### src/rtl/ttt_game_ctrl.sv
// Tic-tac-toe engine: decodes ASCII commands from the UART receiver, keeps the
// 3x3 board, detects win/draw and answers with one or two ASCII bytes.
module ttt_game_ctrl #(
  parameter bit FIRST_PLAYER = 1'b0,
  parameter int TX_TIMEOUT   = 20000
) (
  input  logic        clk,
  input  logic        reset,
  input  logic        rx_data_valid,
  input  logic [7:0]  rx_byte,
  input  logic        tx_done,
  output logic        tx_data_valid,
  output logic [7:0]  tx_byte,
  output logic [17:0] board,
  output logic        cur_player,
  output logic [1:0]  status,
  output logic [3:0]  move_count,
  output logic [7:0]  drop_count,
  output logic        busy
);

  localparam int TW = $clog2(TX_TIMEOUT + 1);
  localparam logic [TW-1:0] TMO_LAST = TW'(TX_TIMEOUT - 1);

  localparam logic [7:0] CHR_X  = 8'h58;
  localparam logic [7:0] CHR_O  = 8'h4F;
  localparam logic [7:0] CHR_W  = 8'h57;
  localparam logic [7:0] CHR_D  = 8'h44;
  localparam logic [7:0] CHR_N  = 8'h4E;
  localparam logic [7:0] CHR_Q  = 8'h3F;
  localparam logic [7:0] CHR_UR = 8'h52;
  localparam logic [7:0] CHR_LR = 8'h72;

  localparam logic [1:0] ST_PLAY = 2'b00;
  localparam logic [1:0] ST_XWIN = 2'b01;
  localparam logic [1:0] ST_OWIN = 2'b10;
  localparam logic [1:0] ST_DRAW = 2'b11;

  typedef enum logic [2:0] {
    S_IDLE   = 3'd0,
    S_DECODE = 3'd1,
    S_EVAL   = 3'd2,
    S_SEND1  = 3'd3,
    S_WAIT1  = 3'd4,
    S_SEND2  = 3'd5,
    S_WAIT2  = 3'd6
  } state_e;

  state_e        state_q;
  logic [7:0]    cmd_q;
  logic [17:0]   board_q;
  logic          cur_player_q;
  logic [1:0]    status_q;
  logic [3:0]    move_count_q;
  logic [7:0]    drop_count_q;
  logic [7:0]    drop_count_d;
  logic [7:0]    byte1_q;
  logic [7:0]    byte2_q;
  logic          byte2_pend_q;
  logic [7:0]    tx_byte_q;
  logic          tx_valid_q;
  logic [TW-1:0] tmo_q;

  logic          is_digit_s;
  logic [3:0]    cell_idx_s;
  logic [17:0]   board_shift_s;
  logic [1:0]    cell_val_s;
  logic [1:0]    mark_s;
  logic          win_s;

  // True when mark m owns any complete row, column or diagonal of b.
  function automatic logic line_win(input logic [17:0] b, input logic [1:0] m);
    logic [8:0] own;
    for (int i = 0; i < 9; i++) begin
      own[i] = (b[2*i +: 2] == m);
    end
    return (own[0] & own[1] & own[2]) | (own[3] & own[4] & own[5]) |
           (own[6] & own[7] & own[8]) | (own[0] & own[3] & own[6]) |
           (own[1] & own[4] & own[7]) | (own[2] & own[5] & own[8]) |
           (own[0] & own[4] & own[8]) | (own[2] & own[4] & own[6]);
  endfunction

  // Command decode and line evaluation on the registered board.
  always_comb begin
    is_digit_s    = (cmd_q >= 8'h31) && (cmd_q <= 8'h39);
    cell_idx_s    = is_digit_s ? (cmd_q[3:0] - 4'd1) : 4'd0;
    board_shift_s = board_q >> {cell_idx_s, 1'b0};
    cell_val_s    = board_shift_s[1:0];
    mark_s        = cur_player_q ? 2'b10 : 2'b01;
    win_s         = line_win(board_q, mark_s);
  end

  // Bytes arriving while a command is in progress are only counted.
  always_comb begin
    drop_count_d = drop_count_q;
    if (rx_data_valid && (state_q != S_IDLE) && (drop_count_q != 8'hFF)) begin
      drop_count_d = drop_count_q + 8'd1;
    end else begin
      drop_count_d = drop_count_q;
    end
  end

  // Game FSM with registered game state and transmit strobe.
  always_ff @(posedge clk) begin
    if (reset) begin
      state_q      <= S_IDLE;
      cmd_q        <= 8'h00;
      board_q      <= 18'd0;
      cur_player_q <= FIRST_PLAYER;
      status_q     <= ST_PLAY;
      move_count_q <= 4'd0;
      drop_count_q <= 8'd0;
      byte1_q      <= 8'h00;
      byte2_q      <= 8'h00;
      byte2_pend_q <= 1'b0;
      tx_byte_q    <= 8'h00;
      tx_valid_q   <= 1'b0;
      tmo_q        <= '0;
    end else begin
      tx_valid_q   <= 1'b0;
      drop_count_q <= drop_count_d;
      case (state_q)
        S_IDLE: begin
          if (rx_data_valid) begin
            cmd_q   <= rx_byte;
            state_q <= S_DECODE;
          end
        end
        S_DECODE: begin
          byte2_pend_q <= 1'b0;
          if (is_digit_s && (status_q == ST_PLAY) && (cell_val_s == 2'b00)) begin
            board_q      <= board_q | (18'(mark_s) << {cell_idx_s, 1'b0});
            move_count_q <= move_count_q + 4'd1;
            state_q      <= S_EVAL;
          end else if ((cmd_q == CHR_UR) || (cmd_q == CHR_LR)) begin
            board_q      <= 18'd0;
            move_count_q <= 4'd0;
            status_q     <= ST_PLAY;
            cur_player_q <= FIRST_PLAYER;
            byte1_q      <= CHR_N;
            state_q      <= S_SEND1;
          end else begin
            byte1_q <= CHR_Q;
            state_q <= S_SEND1;
          end
        end
        S_EVAL: begin
          byte1_q <= cur_player_q ? CHR_O : CHR_X;
          // A completed line on the ninth move is a win, not a draw.
          if (win_s) begin
            status_q     <= cur_player_q ? ST_OWIN : ST_XWIN;
            byte2_q      <= CHR_W;
            byte2_pend_q <= 1'b1;
          end else if (move_count_q == 4'd9) begin
            status_q     <= ST_DRAW;
            byte2_q      <= CHR_D;
            byte2_pend_q <= 1'b1;
          end else begin
            cur_player_q <= ~cur_player_q;
          end
          state_q <= S_SEND1;
        end
        S_SEND1: begin
          tx_byte_q  <= byte1_q;
          tx_valid_q <= 1'b1;
          tmo_q      <= '0;
          state_q    <= S_WAIT1;
        end
        S_WAIT1: begin
          if (tx_done) begin
            state_q <= byte2_pend_q ? S_SEND2 : S_IDLE;
          end else if (tmo_q == TMO_LAST) begin
            byte2_pend_q <= 1'b0;
            state_q      <= S_IDLE;
          end else begin
            tmo_q <= tmo_q + 1'b1;
          end
        end
        S_SEND2: begin
          tx_byte_q    <= byte2_q;
          tx_valid_q   <= 1'b1;
          byte2_pend_q <= 1'b0;
          tmo_q        <= '0;
          state_q      <= S_WAIT2;
        end
        S_WAIT2: begin
          if (tx_done || (tmo_q == TMO_LAST)) begin
            state_q <= S_IDLE;
          end else begin
            tmo_q <= tmo_q + 1'b1;
          end
        end
        default: begin
          state_q <= S_IDLE;
        end
      endcase
    end
  end

  assign tx_data_valid = tx_valid_q;
  assign tx_byte       = tx_byte_q;
  assign board         = board_q;
  assign cur_player    = cur_player_q;
  assign status        = status_q;
  assign move_count    = move_count_q;
  assign drop_count    = drop_count_q;
  assign busy          = (state_q != S_IDLE);

endmodule
### config.mk
export PLATFORM = ihp-sg13g2
export DESIGN_NAME = ttt_game_ctrl
export DESIGN_NICKNAME = d
export VERILOG_FILES = /design/src/rtl/ttt_game_ctrl.sv
export SDC_FILE = /design/constraint.sdc
export NUM_CORES = 1
export LEC_CHECK = 0
export BUFFER_PORTS_ARGS = -buffer_cell sg13g2_buf_4
export CAP_MARGIN = 20
export CORE_MARGIN = 25
export CORE_UTILIZATION = 59
export CTS_CLUSTER_DIAMETER = 80
export DETAILED_ROUTE_END_ITERATION = 8
export GPL_TIMING_DRIVEN = 0
export PLACE_DENSITY = 0.82
export SYNTH_ARGS = -nofsm -noshare
export SYNTH_HDL_FRONTEND = slang
export SYNTH_SLANG_ARGS = --single-unit
export TNS_END_PERCENT = 20
### constraint.sdc
create_clock -name clk -period 2.25 [get_ports clk]
set_input_delay 0.3375 -clock clk [delete_from_list [all_inputs] [get_ports clk]]
set_output_delay 0.3375 -clock clk [all_outputs]
set_load 0.01 [all_outputs]
==> results of run 1 <==
-- timing repair --
item                                   CTS  global route
setup buffers                            0             3
hold buffers                             0             0
gates resized for setup                  0             1
endpoints found under the hold margin    0             0
setup endpoints to repair                0            15
-- Yosys cell counts, drive strengths merged, types with 14 or more instances --
master,number
dfrbpq,76
nor3,24
and2,15
nand2,64
xor2,16
nor2,67
a22oi,14
o21ai,37
nand2b,17
a21oi,30
inv,22
buf,30
nand3,27
nor2b,17
-- critical path, delay by kind of cell (launching register included) --
kind	cells	cell delay, ns
buf+inv	6	0.79
simple gates	3	0.46
compound gates	3	0.43
flops	1	0.20
mux	1	0.16
-- per-layer routing --
metal	global-route usage	vias up	part of all wire
Metal1	-	2134	-
Metal4	0.000637	2	0.051
Metal3	0.117	165	0.42
Metal2	0.215	1828	0.53
Metal5	0	-	0.00018
-- metrics by stage --
step / TNS (ns) / hold slack [ns] / setup WS [ns]
2_1_floorplan: 0 / 0.270 / 0.645
3_3_place_gp: 0 / 0.287 / 0.440
3_5_place_dp: 0 / 0.294 / 0.0119
4_1_cts: 0 / 0.155 / 0.00110
5_1_grt: -0.192 / 0.147 / -0.0495
6_report: 0 / 0.172 / 0.104
-- worst min-delay path by stage --
stage,start,to,slack (ns),cells past startpoint
after detailed placement,byte1_q[3],byte1_q[3],0.29,2
after floorplan,byte1_q[3],byte1_q[3],0.27,2
after CTS,rx_byte[5],cmd_q[5],0.15,3
after global routing,rx_byte[5],cmd_q[5],0.15,3
after global placement,byte1_q[3],byte1_q[3],0.29,2
final,rx_byte[0],cmd_q[0],0.17,3
-- power by group --
group / total, µW / internal (µW) / switching, µW
clock: 907 / 541 / 366
sequential: 1920 / 1890 / 28.9
combinational: 318 / 130 / 188
total: 3150 / 2570 / 583
-- final cells by class --
| class | instances | area, µm² | share of cell area |
|---|---|---|---|
| multi-input combinational | 399 | 3780 | 0.382 |
| sequential | 76 | 3720 | 0.375 |
| timing repair buffer | 77 | 945 | 0.0953 |
| tie | 77 | 559 | 0.0564 |
| clock buffer | 17 | 392 | 0.0395 |
| buffer | 30 | 370 | 0.0373 |
| inverter | 22 | 120 | 0.0121 |
| clock inverter | 4 | 21.8 | 0.00220 |
-- state kept, by name, summed over array words and instances (netlist names), 3 cells and up --
register    count
cmd_q           8
state_q         3
byte1_q         6
tx_byte         7
board          18
tmo_q          15
move_count      4
drop_count      8
-- cells by family (layout without fill, tap and decap cells) --
kind of cell / count (synthesis) / after routing / share of synthesized area
DFF: 76 / 76 / 0.465
xor gates and xnor gates: 22 / 22 / 0.0399
buffers and inverters: 52 / 150 / 0.0612
AOI/OAI and AO/OA: 93 / 93 / 0.116
muxes: 6 / 6 / 0.0136
other: 2 / 77 / 0.00181
and+or+nand+nor: 278 / 278 / 0.303
==> reports/results.tsv, run 1 <==
stage	metric	value	unit
status	status	finished with violations	
status	violations	fanout limit	
hold_path	holdCritPathClass	in -> reg	
final_layout	nFillCells	621	
route	via_count	4129	
route	route.metal3.wl	6.89	mm
synth	ys_warn_count	1	
clock_network	cts_tree	done	
final_layout	stdcell_count	702	
global_route	grt_start_max_net_pins	17	
final_layout	area_delta_synth_final	23.8	%
clock_network	clk_latency	0.34	ns
timing	fin_crit_sh	0.954	
setup_path	start_kind	flop	
route	drc	0	
clock_network	clock_sinks	76	
setup_path	path_common_cell	a221oi_1	
route	metal2_length	8.60	mm
pwr	peakVddDrop	0.00461	V
global_route	grt_pass1_wl	26.0	mm
synth	syn_area_per_cell	15.1	µm²
placed_design	gp_congestion	0.483	
pwr	p_per_area	318	nW/µm²
setup_path	r2r_slack	0.10	ns
clock_network	htreeDepth	4	
final_layout	design_area	9920	µm²
setup_path	cp_data_required_time	2.47	ns
final_layout	diodes	0	
route	first_pass_iters	4	
route	wl_metal4	832	µm
clock_network	cts_buffer_depth	2	
synth	synth_top_area_cell	dfrbpq_1	
setup_path	rr_worst_depth	13	
setup_path	cp_slowest_stage_delay	0.20	ns
route	routed_via_density	5.88	
floorplan	die_y	167	µm
floorplan	initial_core_util	0.611	
setup_path	critPathKind	reg -> reg	
setup_path	worst-path-max-fanout	8	
setup_path	path_cells	buf_16, buf_1, or2_1, a221oi_1, buf_2, and4_1, a221oi_1, a221oi_1, buf_4, buf_1, nand2b_2, buf_8, mux2_1	
final_layout	final_cell_mix	76 x dfrbpq_1, 76 x tiehi, 65 x nor2_1	
route	wl_per_cell	23.3	µm
final_layout	postLayoutCoreUtil	0.756	
timing	worst_clock_skew	0.00559	ns
flow_run	maxCapViolCount	0	
setup_path	crit_path_end_kind	flop	
timing	layout_min_cycle_time	2.15	ns
setup_path	crit_end	move_count[0]	
clock_network	cts.clk_slew.worst_paths	0.03	ns
floorplan	fp.dieW	167	µm
placed_design	place_hpwl	12.9	mm
synth	synthFlopType	dfrbpq_1	
timing	max_slew_margin	0.851	
timing	tightest_slew	0.373	ns
setup_path	crit_arrival	2.36	ns
setup_path	cp-startpoint	cmd_q[2]	
timing	drv_fanout	1	
setup_path	regToRegStartpoint	cmd_q[2]	
synth	netlist_top_cells_area	dfrbpq_1 46%, nor2_1 6.0%, nand2_1 5.7%	
global_route	grt.total_usage	0.0803	
timing	max_freq	466	MHz
route	drt-initial-drc-count	294	
final_layout	drive_gt1_frac	0.131	
global_route	antenna_found_initial	0	
synth	netlist-cell-type-count	37	
final_layout	final_nets	712	
setup_path	worstReg2RegEnd	move_count[0]	
global_route	grt-ovfl-total	0	
global_route	grt_pass1_vias	3978	
synth	netlist_instances	529	
pwr	total_power	3150	µW
route	detail-route-antenna-nets	0	
synth	yosysSeqAreaShare	0.465	
floorplan	num_rows	30	
placed_design	placed_cell_area	9470	µm²
setup_path	slowest_stage	dfrbpq_1	
placed_design	port_buffers	53	
floorplan	dieArea	27700	µm²
floorplan	io_pins	55	
floorplan	core_area	13100	µm²
route	wirelength	16.3	mm
floorplan	tap_cells	0	
synth	synth_top_area_share	0.465	
timing	final_hold_viol_count	0	
placed_design	dpl.cell_count	678	
clock_network	cts-buffers-inserted	17	
pwr	leakagePower	0.255	µW
timing	finalSetupViolCount	0	
clock_network	clockRootBuffer	buf_4	
timing	maxSlewViolCount	0	
synth	netlist_area	8010	µm²
synth	ys_ff_latch	76	
(Power assumes the default switching activity.)
==> inputs of run 2 (changes only) <==
- RECOVER_POWER: unset -> 50
==> run 2 against run 1 <==
Net effect: first-iteration DRC count fell by 8.8%; the run still ends with fanout limit unresolved; clock power is essentially flat; global-route usage unchanged; sequential power is essentially flat; setup slack better by 0.0072 ns; maximum frequency is 0.33% higher; count of clock-buffer cells in the layout unchanged; power down 0.20%; via count is 1.2% higher.
==> reports/results.tsv, run 2 (same netlist as run 1, synthesis figures left out) <==
stage	metric	value	unit	change
route	drc	0		unchanged
timing	maxSlewViolCount	0		unchanged
pwr	p_per_area	322	nW/µm²	was 318 nW/µm²
clock_network	cts_tree	done		unchanged
timing	tightest_slew	0.371	ns	was 0.373 ns
route	wl_per_cell	23.4	µm	was 23.3 µm
pwr	p_clk_frac	0.289		was 0.288
setup_path	crit_path_end_kind	flop		unchanged
pwr	power.switching	582	µW	was 583 µW
route	first_pass_iters	4		unchanged
timing	finalSetupViolCount	0		unchanged
route	via_count	4180		was 4129
global_route	grt_pass1_wl	26.0	mm	unchanged
global_route	grt_start_max_net_pins	17		unchanged
timing	max_slew_margin	0.852		was 0.851
final_layout	stdcell_count	702		unchanged
timing	layout_min_cycle_time	2.14	ns	was 2.15 ns
route	routed_via_density	5.95		was 5.88
status	violations	fanout limit		unchanged
clock_network	clockRootBuffer	buf_4		unchanged
floorplan	tap_cells	0		unchanged
floorplan	num_rows	30		unchanged
pwr	leakagePower	0.255	µW	about the same
timing	drv_fanout	1		unchanged
clock_network	hold_buffers	0		unchanged
timing	final_hold_viol_count	0		unchanged
clock_network	cts.clk_slew.worst_paths	0.03	ns	about the same
pwr	seqPwrFrac	0.612		was 0.611
flow_run	maxCapViolCount	0		unchanged
floorplan	die_y	167	µm	unchanged
global_route	grt_pass1_vias	3978		unchanged
pwr	p_int	2560	µW	was 2570 µW
setup_path	cp_data_required_time	2.47	ns	about the same
clock_network	htreeDepth	4		unchanged
floorplan	initial_core_util	0.611		unchanged
final_layout	largest_register_ff_count	18		unchanged
final_layout	drive_gt1_frac	0.0684		was 0.131
route	detail-route-antenna-nets	0		unchanged
pwr	switching_share	0.185		about the same
route	wirelength	16.4	mm	was 16.3 mm
status	status	finished with violations		unchanged
placed_design	port_buffers	53		unchanged
setup_path	critPathKind	reg -> reg		unchanged
placed_design	gp_congestion	0.483		unchanged
placed_design	place_hpwl	12.9	mm	unchanged
clock_network	clock_sinks	76		unchanged
global_route	grt.total_usage	0.0803		unchanged
timing	fin_crit_sh	0.951		was 0.954
timing	setup_tns	0	ns	unchanged
floorplan	dieArea	27700	µm²	unchanged
final_layout	diodes	0		unchanged
clock_network	cts_buffer_depth	2		unchanged
global_route	grt-ovfl-total	0		unchanged
clock_network	cts-buffers-inserted	17		unchanged
placed_design	dpl.cell_count	678		unchanged
global_route	antenna_found_initial	0		unchanged
floorplan	io_pins	55		unchanged
setup_path	worst-path-max-fanout	8		unchanged
setup_path	crit_arrival	2.36	ns	about the same
pwr	peakVddDrop	0.00463	V	was 0.00461 V
pwr	combPwrFrac	0.100		was 0.101
timing	max_freq	467	MHz	was 466 MHz
final_layout	final_cell_mix	76 x dfrbpq_1, 76 x tiehi, 65 x nor2_1		unchanged
setup_path	start_kind	flop		unchanged
route	drt-initial-drc-count	268		was 294
floorplan	fp.dieW	167	µm	unchanged
timing	worst_clock_skew	0.00453	ns	was 0.00559 ns
final_layout	final_nets	712		unchanged
final_layout	area_delta_synth_final	21.9	%	was 23.8%
floorplan	core_area	13100	µm²	unchanged
clock_network	clk_latency	0.34	ns	about the same
hold_path	holdCritPathClass	in -> reg		unchanged
==> run 2: metal layers <==
layer / track usage / wire length (µm)
Metal2: 0.215 / 8670
Metal3: 0.117 / 6960
Metal4: 0.000637 / 815
Metal5: 0 / 0
==> run 2: layout make-up <==
class                   instances  area (µm²)
multi-input cells             399        3780
flip-flops and latches         76        3720
fillers                       633        3350
repair buffers                 77         793
tie cells                      77         559
clock buffers                  17         392
plain buffers                  30         370
inverters                      22         120
clock inverters                 4        21.8
==> run 2: final timing paths <==
kind / depth (start not counted) / slack [ns] / startpoint / to
max reg2reg: 13 / 0.11 / cmd_q[2] / move_count[0]
max: 13 / 0.11 / cmd_q[2] / move_count[0]
min reg2reg: 2 / 0.31 / byte1_q[3] / byte1_q[3]
min: 3 / 0.17 / rx_byte[0] / cmd_q[0]
==> run 2: critical path, cell delays in order (launching register included) <==
cell,delay (ns)
dfrbpq_1,0.20
buf_16,0.09
buf_1,0.14
or2_1,0.13
a221oi_1,0.15
buf_2,0.14
and4_1,0.17
a221oi_1,0.07
a221oi_1,0.20
buf_4,0.14
buf_1,0.18
nand2b_2,0.15
buf_8,0.09
mux2_1,0.16
==> run 2: through the flow <==
step / power [µW] / instance area [µm²] / worst slack [ns] / util / hold WS, ns
detailed placement: 2250 / 9470 / 0.0119 / 0.722 / 0.294
CTS: 3160 / 9890 / 0.00110 / 0.754 / 0.155
floorplan: 2140 / 8550 / 0.645 / - / 0.270
global placement: 2230 / 9320 / 0.440 / 0.711 / 0.287
global route: 3260 / 9760 / -0.0495 / 0.744 / 0.147
finish: 3140 / 9760 / 0.111 / 0.744 / 0.172
==> run 2: power by group through the flow <==
stage / Clock, µW / Sequential, µW / Combinational, µW
final: 907 / 1920 / 313
after detailed placement: 0 / 1940 / 309
after global routing: 988 / 1920 / 346
after floorplan: 0 / 1940 / 202
after CTS: 931 / 1920 / 311
after global placement: 0 / 1940 / 287
==> run 2: repair_timing <==
item / in CTS / in global routing
endpoints found under the setup margin: 0 / 15
gates resized for setup: 0 / 1
setup buffers: 0 / 3
==> inputs of run 3 (changes only) <==
- ABC_AREA: unset -> 1
- CORE_UTILIZATION: 59 -> 49
- PLACE_DENSITY: 0.82 -> 0.7
==> run 3 against run 2 <==
Net effect: the run still ends with fanout limit unresolved; utilization shrank 12 points; highest routed layer is now Metal5; setup slack improved by 0.037 ns; global-route usage shrank 1.2 points; largest power group unchanged; critical endpoint is now board[13].
==> reports/results.tsv, run 3 <==
stage	metric	value	unit	change
clock_network	htreeDepth	4		unchanged
placed_design	place_hpwl	12.2	mm	was 12.9 mm
pwr	leakagePower	0.392	µW	was 0.255 µW
hold_path	whs_endpoint	cmd_q[5]		was cmd_q[0]
final_layout	final_cell_mix	84 x nand2_1, 76 x tiehi, 75 x dfrbpq_1		was 76 x dfrbpq_1, 76 x tiehi, 65 x nor2_1
synth	synth_top_area_cell	dfrbpq_1		unchanged
floorplan	fp.dieW	176	µm	was 167 µm
clock_network	clockRootBuffer	buf_4		unchanged
clock_network	cts_buffer_depth	2		unchanged
route	routed_via_density	5.45		was 5.95
flow_run	maxCapViolCount	0		unchanged
setup_path	path_cells	buf_8, nor2_2, inv_2, nor2_2, nor2_2, nand3_1, buf_2, inv_4, buf_4, nand2_1, nand3_1, nand3_1, nand3_1, nand3_1, buf_4, buf_2, nand2_2, buf_8, buf_4, buf_16, buf_4, nand2_2, a21oi_2		was buf_16, buf_1, or2_1, a221oi_1, buf_2, and4_1, a221oi_1, a221oi_1, buf_4, buf_1, nand2b_2, buf_8, mux2_1
floorplan	num_rows	32		was 30
timing	max_freq	476	MHz	was 467 MHz
synth	ys_warn_count	1		unchanged
setup_path	r2r_slack	0.15	ns	was 0.11 ns
floorplan	initial_core_util	0.514		was 0.611
timing	worst_clock_skew	0.00425	ns	was 0.00453 ns
setup_path	cp_slowest_stage_delay	0.20	ns	about the same
timing	fin_crit_sh	0.934		was 0.951
global_route	busiest_layer	Metal2		unchanged
floorplan	tap_cells	0		unchanged
setup_path	slowest_stage	dfrbpq_1		unchanged
timing	drv_fanout	1		unchanged
clock_network	cts_tree	done		unchanged
timing	setup_tns	0	ns	unchanged
route	via_count	3923		was 4180
final_layout	area_delta_synth_final	22.2	%	was 21.9%
floorplan	io_pins	55		unchanged
synth	synth_top_area_share	0.478		was 0.465
global_route	use_metal2	0.171		was 0.215
route	detail-route-antenna-nets	0		unchanged
route	wirelength	15.0	mm	was 16.4 mm
setup_path	cp_data_required_time	2.45	ns	was 2.47 ns
setup_path	regToRegStartpoint	cmd_q[1]		was cmd_q[2]
timing	maxSlewViolCount	0		unchanged
timing	fin_hold_ws	0.218	ns	was 0.172 ns
setup_path	critPathKind	reg -> reg		unchanged
final_layout	final_nets	730		was 712
setup_path	start_kind	flop		unchanged
placed_design	placed_cell_area	9210	µm²	was 9470 µm²
synth	ys_ff_latch	76		unchanged
pwr	p_per_area	328	nW/µm²	was 322 nW/µm²
setup_path	rr_worst_depth	23		was 13
synth	syn_area_per_cell	14.1	µm²	was 15.1 µm²
final_layout	stdcell_count	720		was 702
global_route	metal3_usage	0.109		was 0.117
placed_design	gp_congestion	0.507		was 0.483
final_layout	drive_gt1_frac	0.121		was 0.0684
setup_path	path_common_cell	nand3_1		was a221oi_1
floorplan	die_y	176	µm	was 167 µm
timing	max_slew_margin	0.807		was 0.852
global_route	grt-ovfl-total	0		unchanged
clock_network	cts.clk_slew.worst_paths	0.03	ns	about the same
final_layout	largest_register_ff_count	18		unchanged
final_layout	final_common_cell	nand2_1		
route	wl_per_cell	20.9	µm	was 23.4 µm
final_layout	nFillCells	820		was 633
hold_path	holdCritPathClass	in -> reg		unchanged
hold_path	hp-start	rx_byte[5]		was rx_byte[0]
global_route	grt_pass1_wl	24.4	mm	was 26.0 mm
clock_network	clock_sinks	76		unchanged
synth	netlist_area	7790	µm²	was 8010 µm²
setup_path	crit_arrival	2.31	ns	was 2.36 ns
clock_network	clk_latency	0.33	ns	was 0.34 ns
setup_path	crit_path_end_kind	flop		unchanged
clock_network	hold_buffers	0		unchanged
setup_path	worst-path-max-fanout	8		unchanged
synth	synth_common_cells	83 x nand2_1, 76 x dfrbpq_1, 68 x inv_1, 57 x nor2_1, 45 x nand3_1		was 76 x dfrbpq_1, 66 x nor2_1, 63 x nand2_1, 37 x o21ai_1, 30 x a21oi_1
synth	yosysSeqAreaShare	0.478		was 0.465
clock_network	cts-buffers-inserted	17		unchanged
global_route	grtUsagemetal4	0		was 0.000637
final_layout	design_area	9520	µm²	was 9760 µm²
synth	synth.most_common_cell	nand2_1		was dfrbpq_1
synth	netlist_top_cells_area	dfrbpq_1 48%, nand2_1 7.7%, nor2_1 5.3%		was dfrbpq_1 46%, nor2_1 6.0%, nand2_1 5.7%
synth	netlist_instances	551		was 529
floorplan	core_area	15200	µm²	was 13100 µm²
route	first_pass_iters	4		unchanged
route	drt-initial-drc-count	266		was 268
hold_path	whs_path_depth	3		unchanged
synth	synthFlopType	dfrbpq_1		unchanged
final_layout	diodes	0		unchanged
timing	finalSetupViolCount	0		unchanged
setup_path	worstReg2RegEnd	board[13]		was move_count[0]
timing	rsz0062_at_grt	false		
floorplan	dieArea	31000	µm²	was 27700 µm²
global_route	grt.total_usage	0.0682		was 0.0803
status	violations	fanout limit		unchanged
global_route	grt_pass1_vias	4001		was 3978
status	status	finished with violations		unchanged
final_layout	postLayoutCoreUtil	0.628		was 0.744
global_route	grt_start_max_net_pins	17		unchanged
synth	netlist-cell-type-count	34		was 37
placed_design	port_buffers	52		was 53
timing	tightest_slew	0.484	ns	was 0.371 ns
placed_design	dpl.cell_count	695		was 678
route	drc	0		unchanged
timing	final_hold_viol_count	0		unchanged
pwr	peakVddDrop	0.00791	V	was 0.00463 V
global_route	antenna_found_initial	0		unchanged
timing	layout_min_cycle_time	2.10	ns	was 2.14 ns
[run 3: cell types whose count changed after synthesis, sizes merged, moves of 14 or more]
cell / previous run / this run
nand2: 64 / 104
nand2b: 17 / 3
nand3: 27 / 45
inv: 22 / 75
nor3: 24 / 40
xor2: 16 / 1
[run 3: kinds of logic after synthesis]
family                 share of synthesized area
flip-flops                                 0.478
XOR/XNOR                                 0.00746
AND/OR/NAND/NOR                            0.326
buffers and inverters                     0.0864
other                                    0.00186
AO/OA/AOI/OAI                             0.0997
[run 3: cell type report]
type                            count  area [µm²]  area share
Inverter                           75         428      0.0450
Clock inverter                      4        21.8     0.00229
Timing Repair Buffer               73         773      0.0812
Multi-Input combinational cell    376        3380       0.355
Clock buffer                       17         392      0.0412
Buffer                             22         243      0.0255
Tie cell                           77         559      0.0587
Sequential cell                    76        3720       0.391
[run 3: metrics by stage]
stage               setup slack (ns)  total power, µW
finish                         0.148             3120
global placement               0.462             2230
floorplan                      0.709             2150
global route                 0.00658             3250
detailed placement            -0.328             2250
CTS                           0.0159             3150
[run 3: critical path, delay by kind of cell, from the launching register on]
kind,cells,cell delay [ns]
buf+inv,11,0.99
simple gates,11,0.71
flops,1,0.20
compound gates,1,0.07
[run 3: routing by layer]
layer	wire (µm)	part of all wire
Metal5	2	0.00013
Metal4	446	0.030
Metal2	7830	0.52
Metal3	6770	0.45
[run 3: power breakdown]
group | total (µW) | switching, µW | internal (µW)
clock network | 891 | 350 | 541
logic | 288 | 183 | 104
registers | 1940 | 27.7 | 1910
[run 3: worst max-delay path by stage]
| stage | from | to | slack (ns) | cells past startpoint |
|---|---|---|---|---|
| detailed placement | cmd_q[0] | board[13] | -0.33 | 22 |
| global placement | cmd_q[0] | board[11] | 0.46 | 16 |
| CTS | cmd_q[0] | board[13] | 0.02 | 20 |
| floorplan | cmd_q[0] | board[5] | 0.71 | 16 |
| finish | cmd_q[1] | board[13] | 0.15 | 23 |
| global route | cmd_q[1] | board[13] | 0.007 | 23 |
[run 3: what timing repair did]
item / in CTS / in global routing
setup endpoints to repair: 17 / 10
pin swaps: 0 / 2
gates resized for setup: 5 / 5
setup buffers: 1 / 3
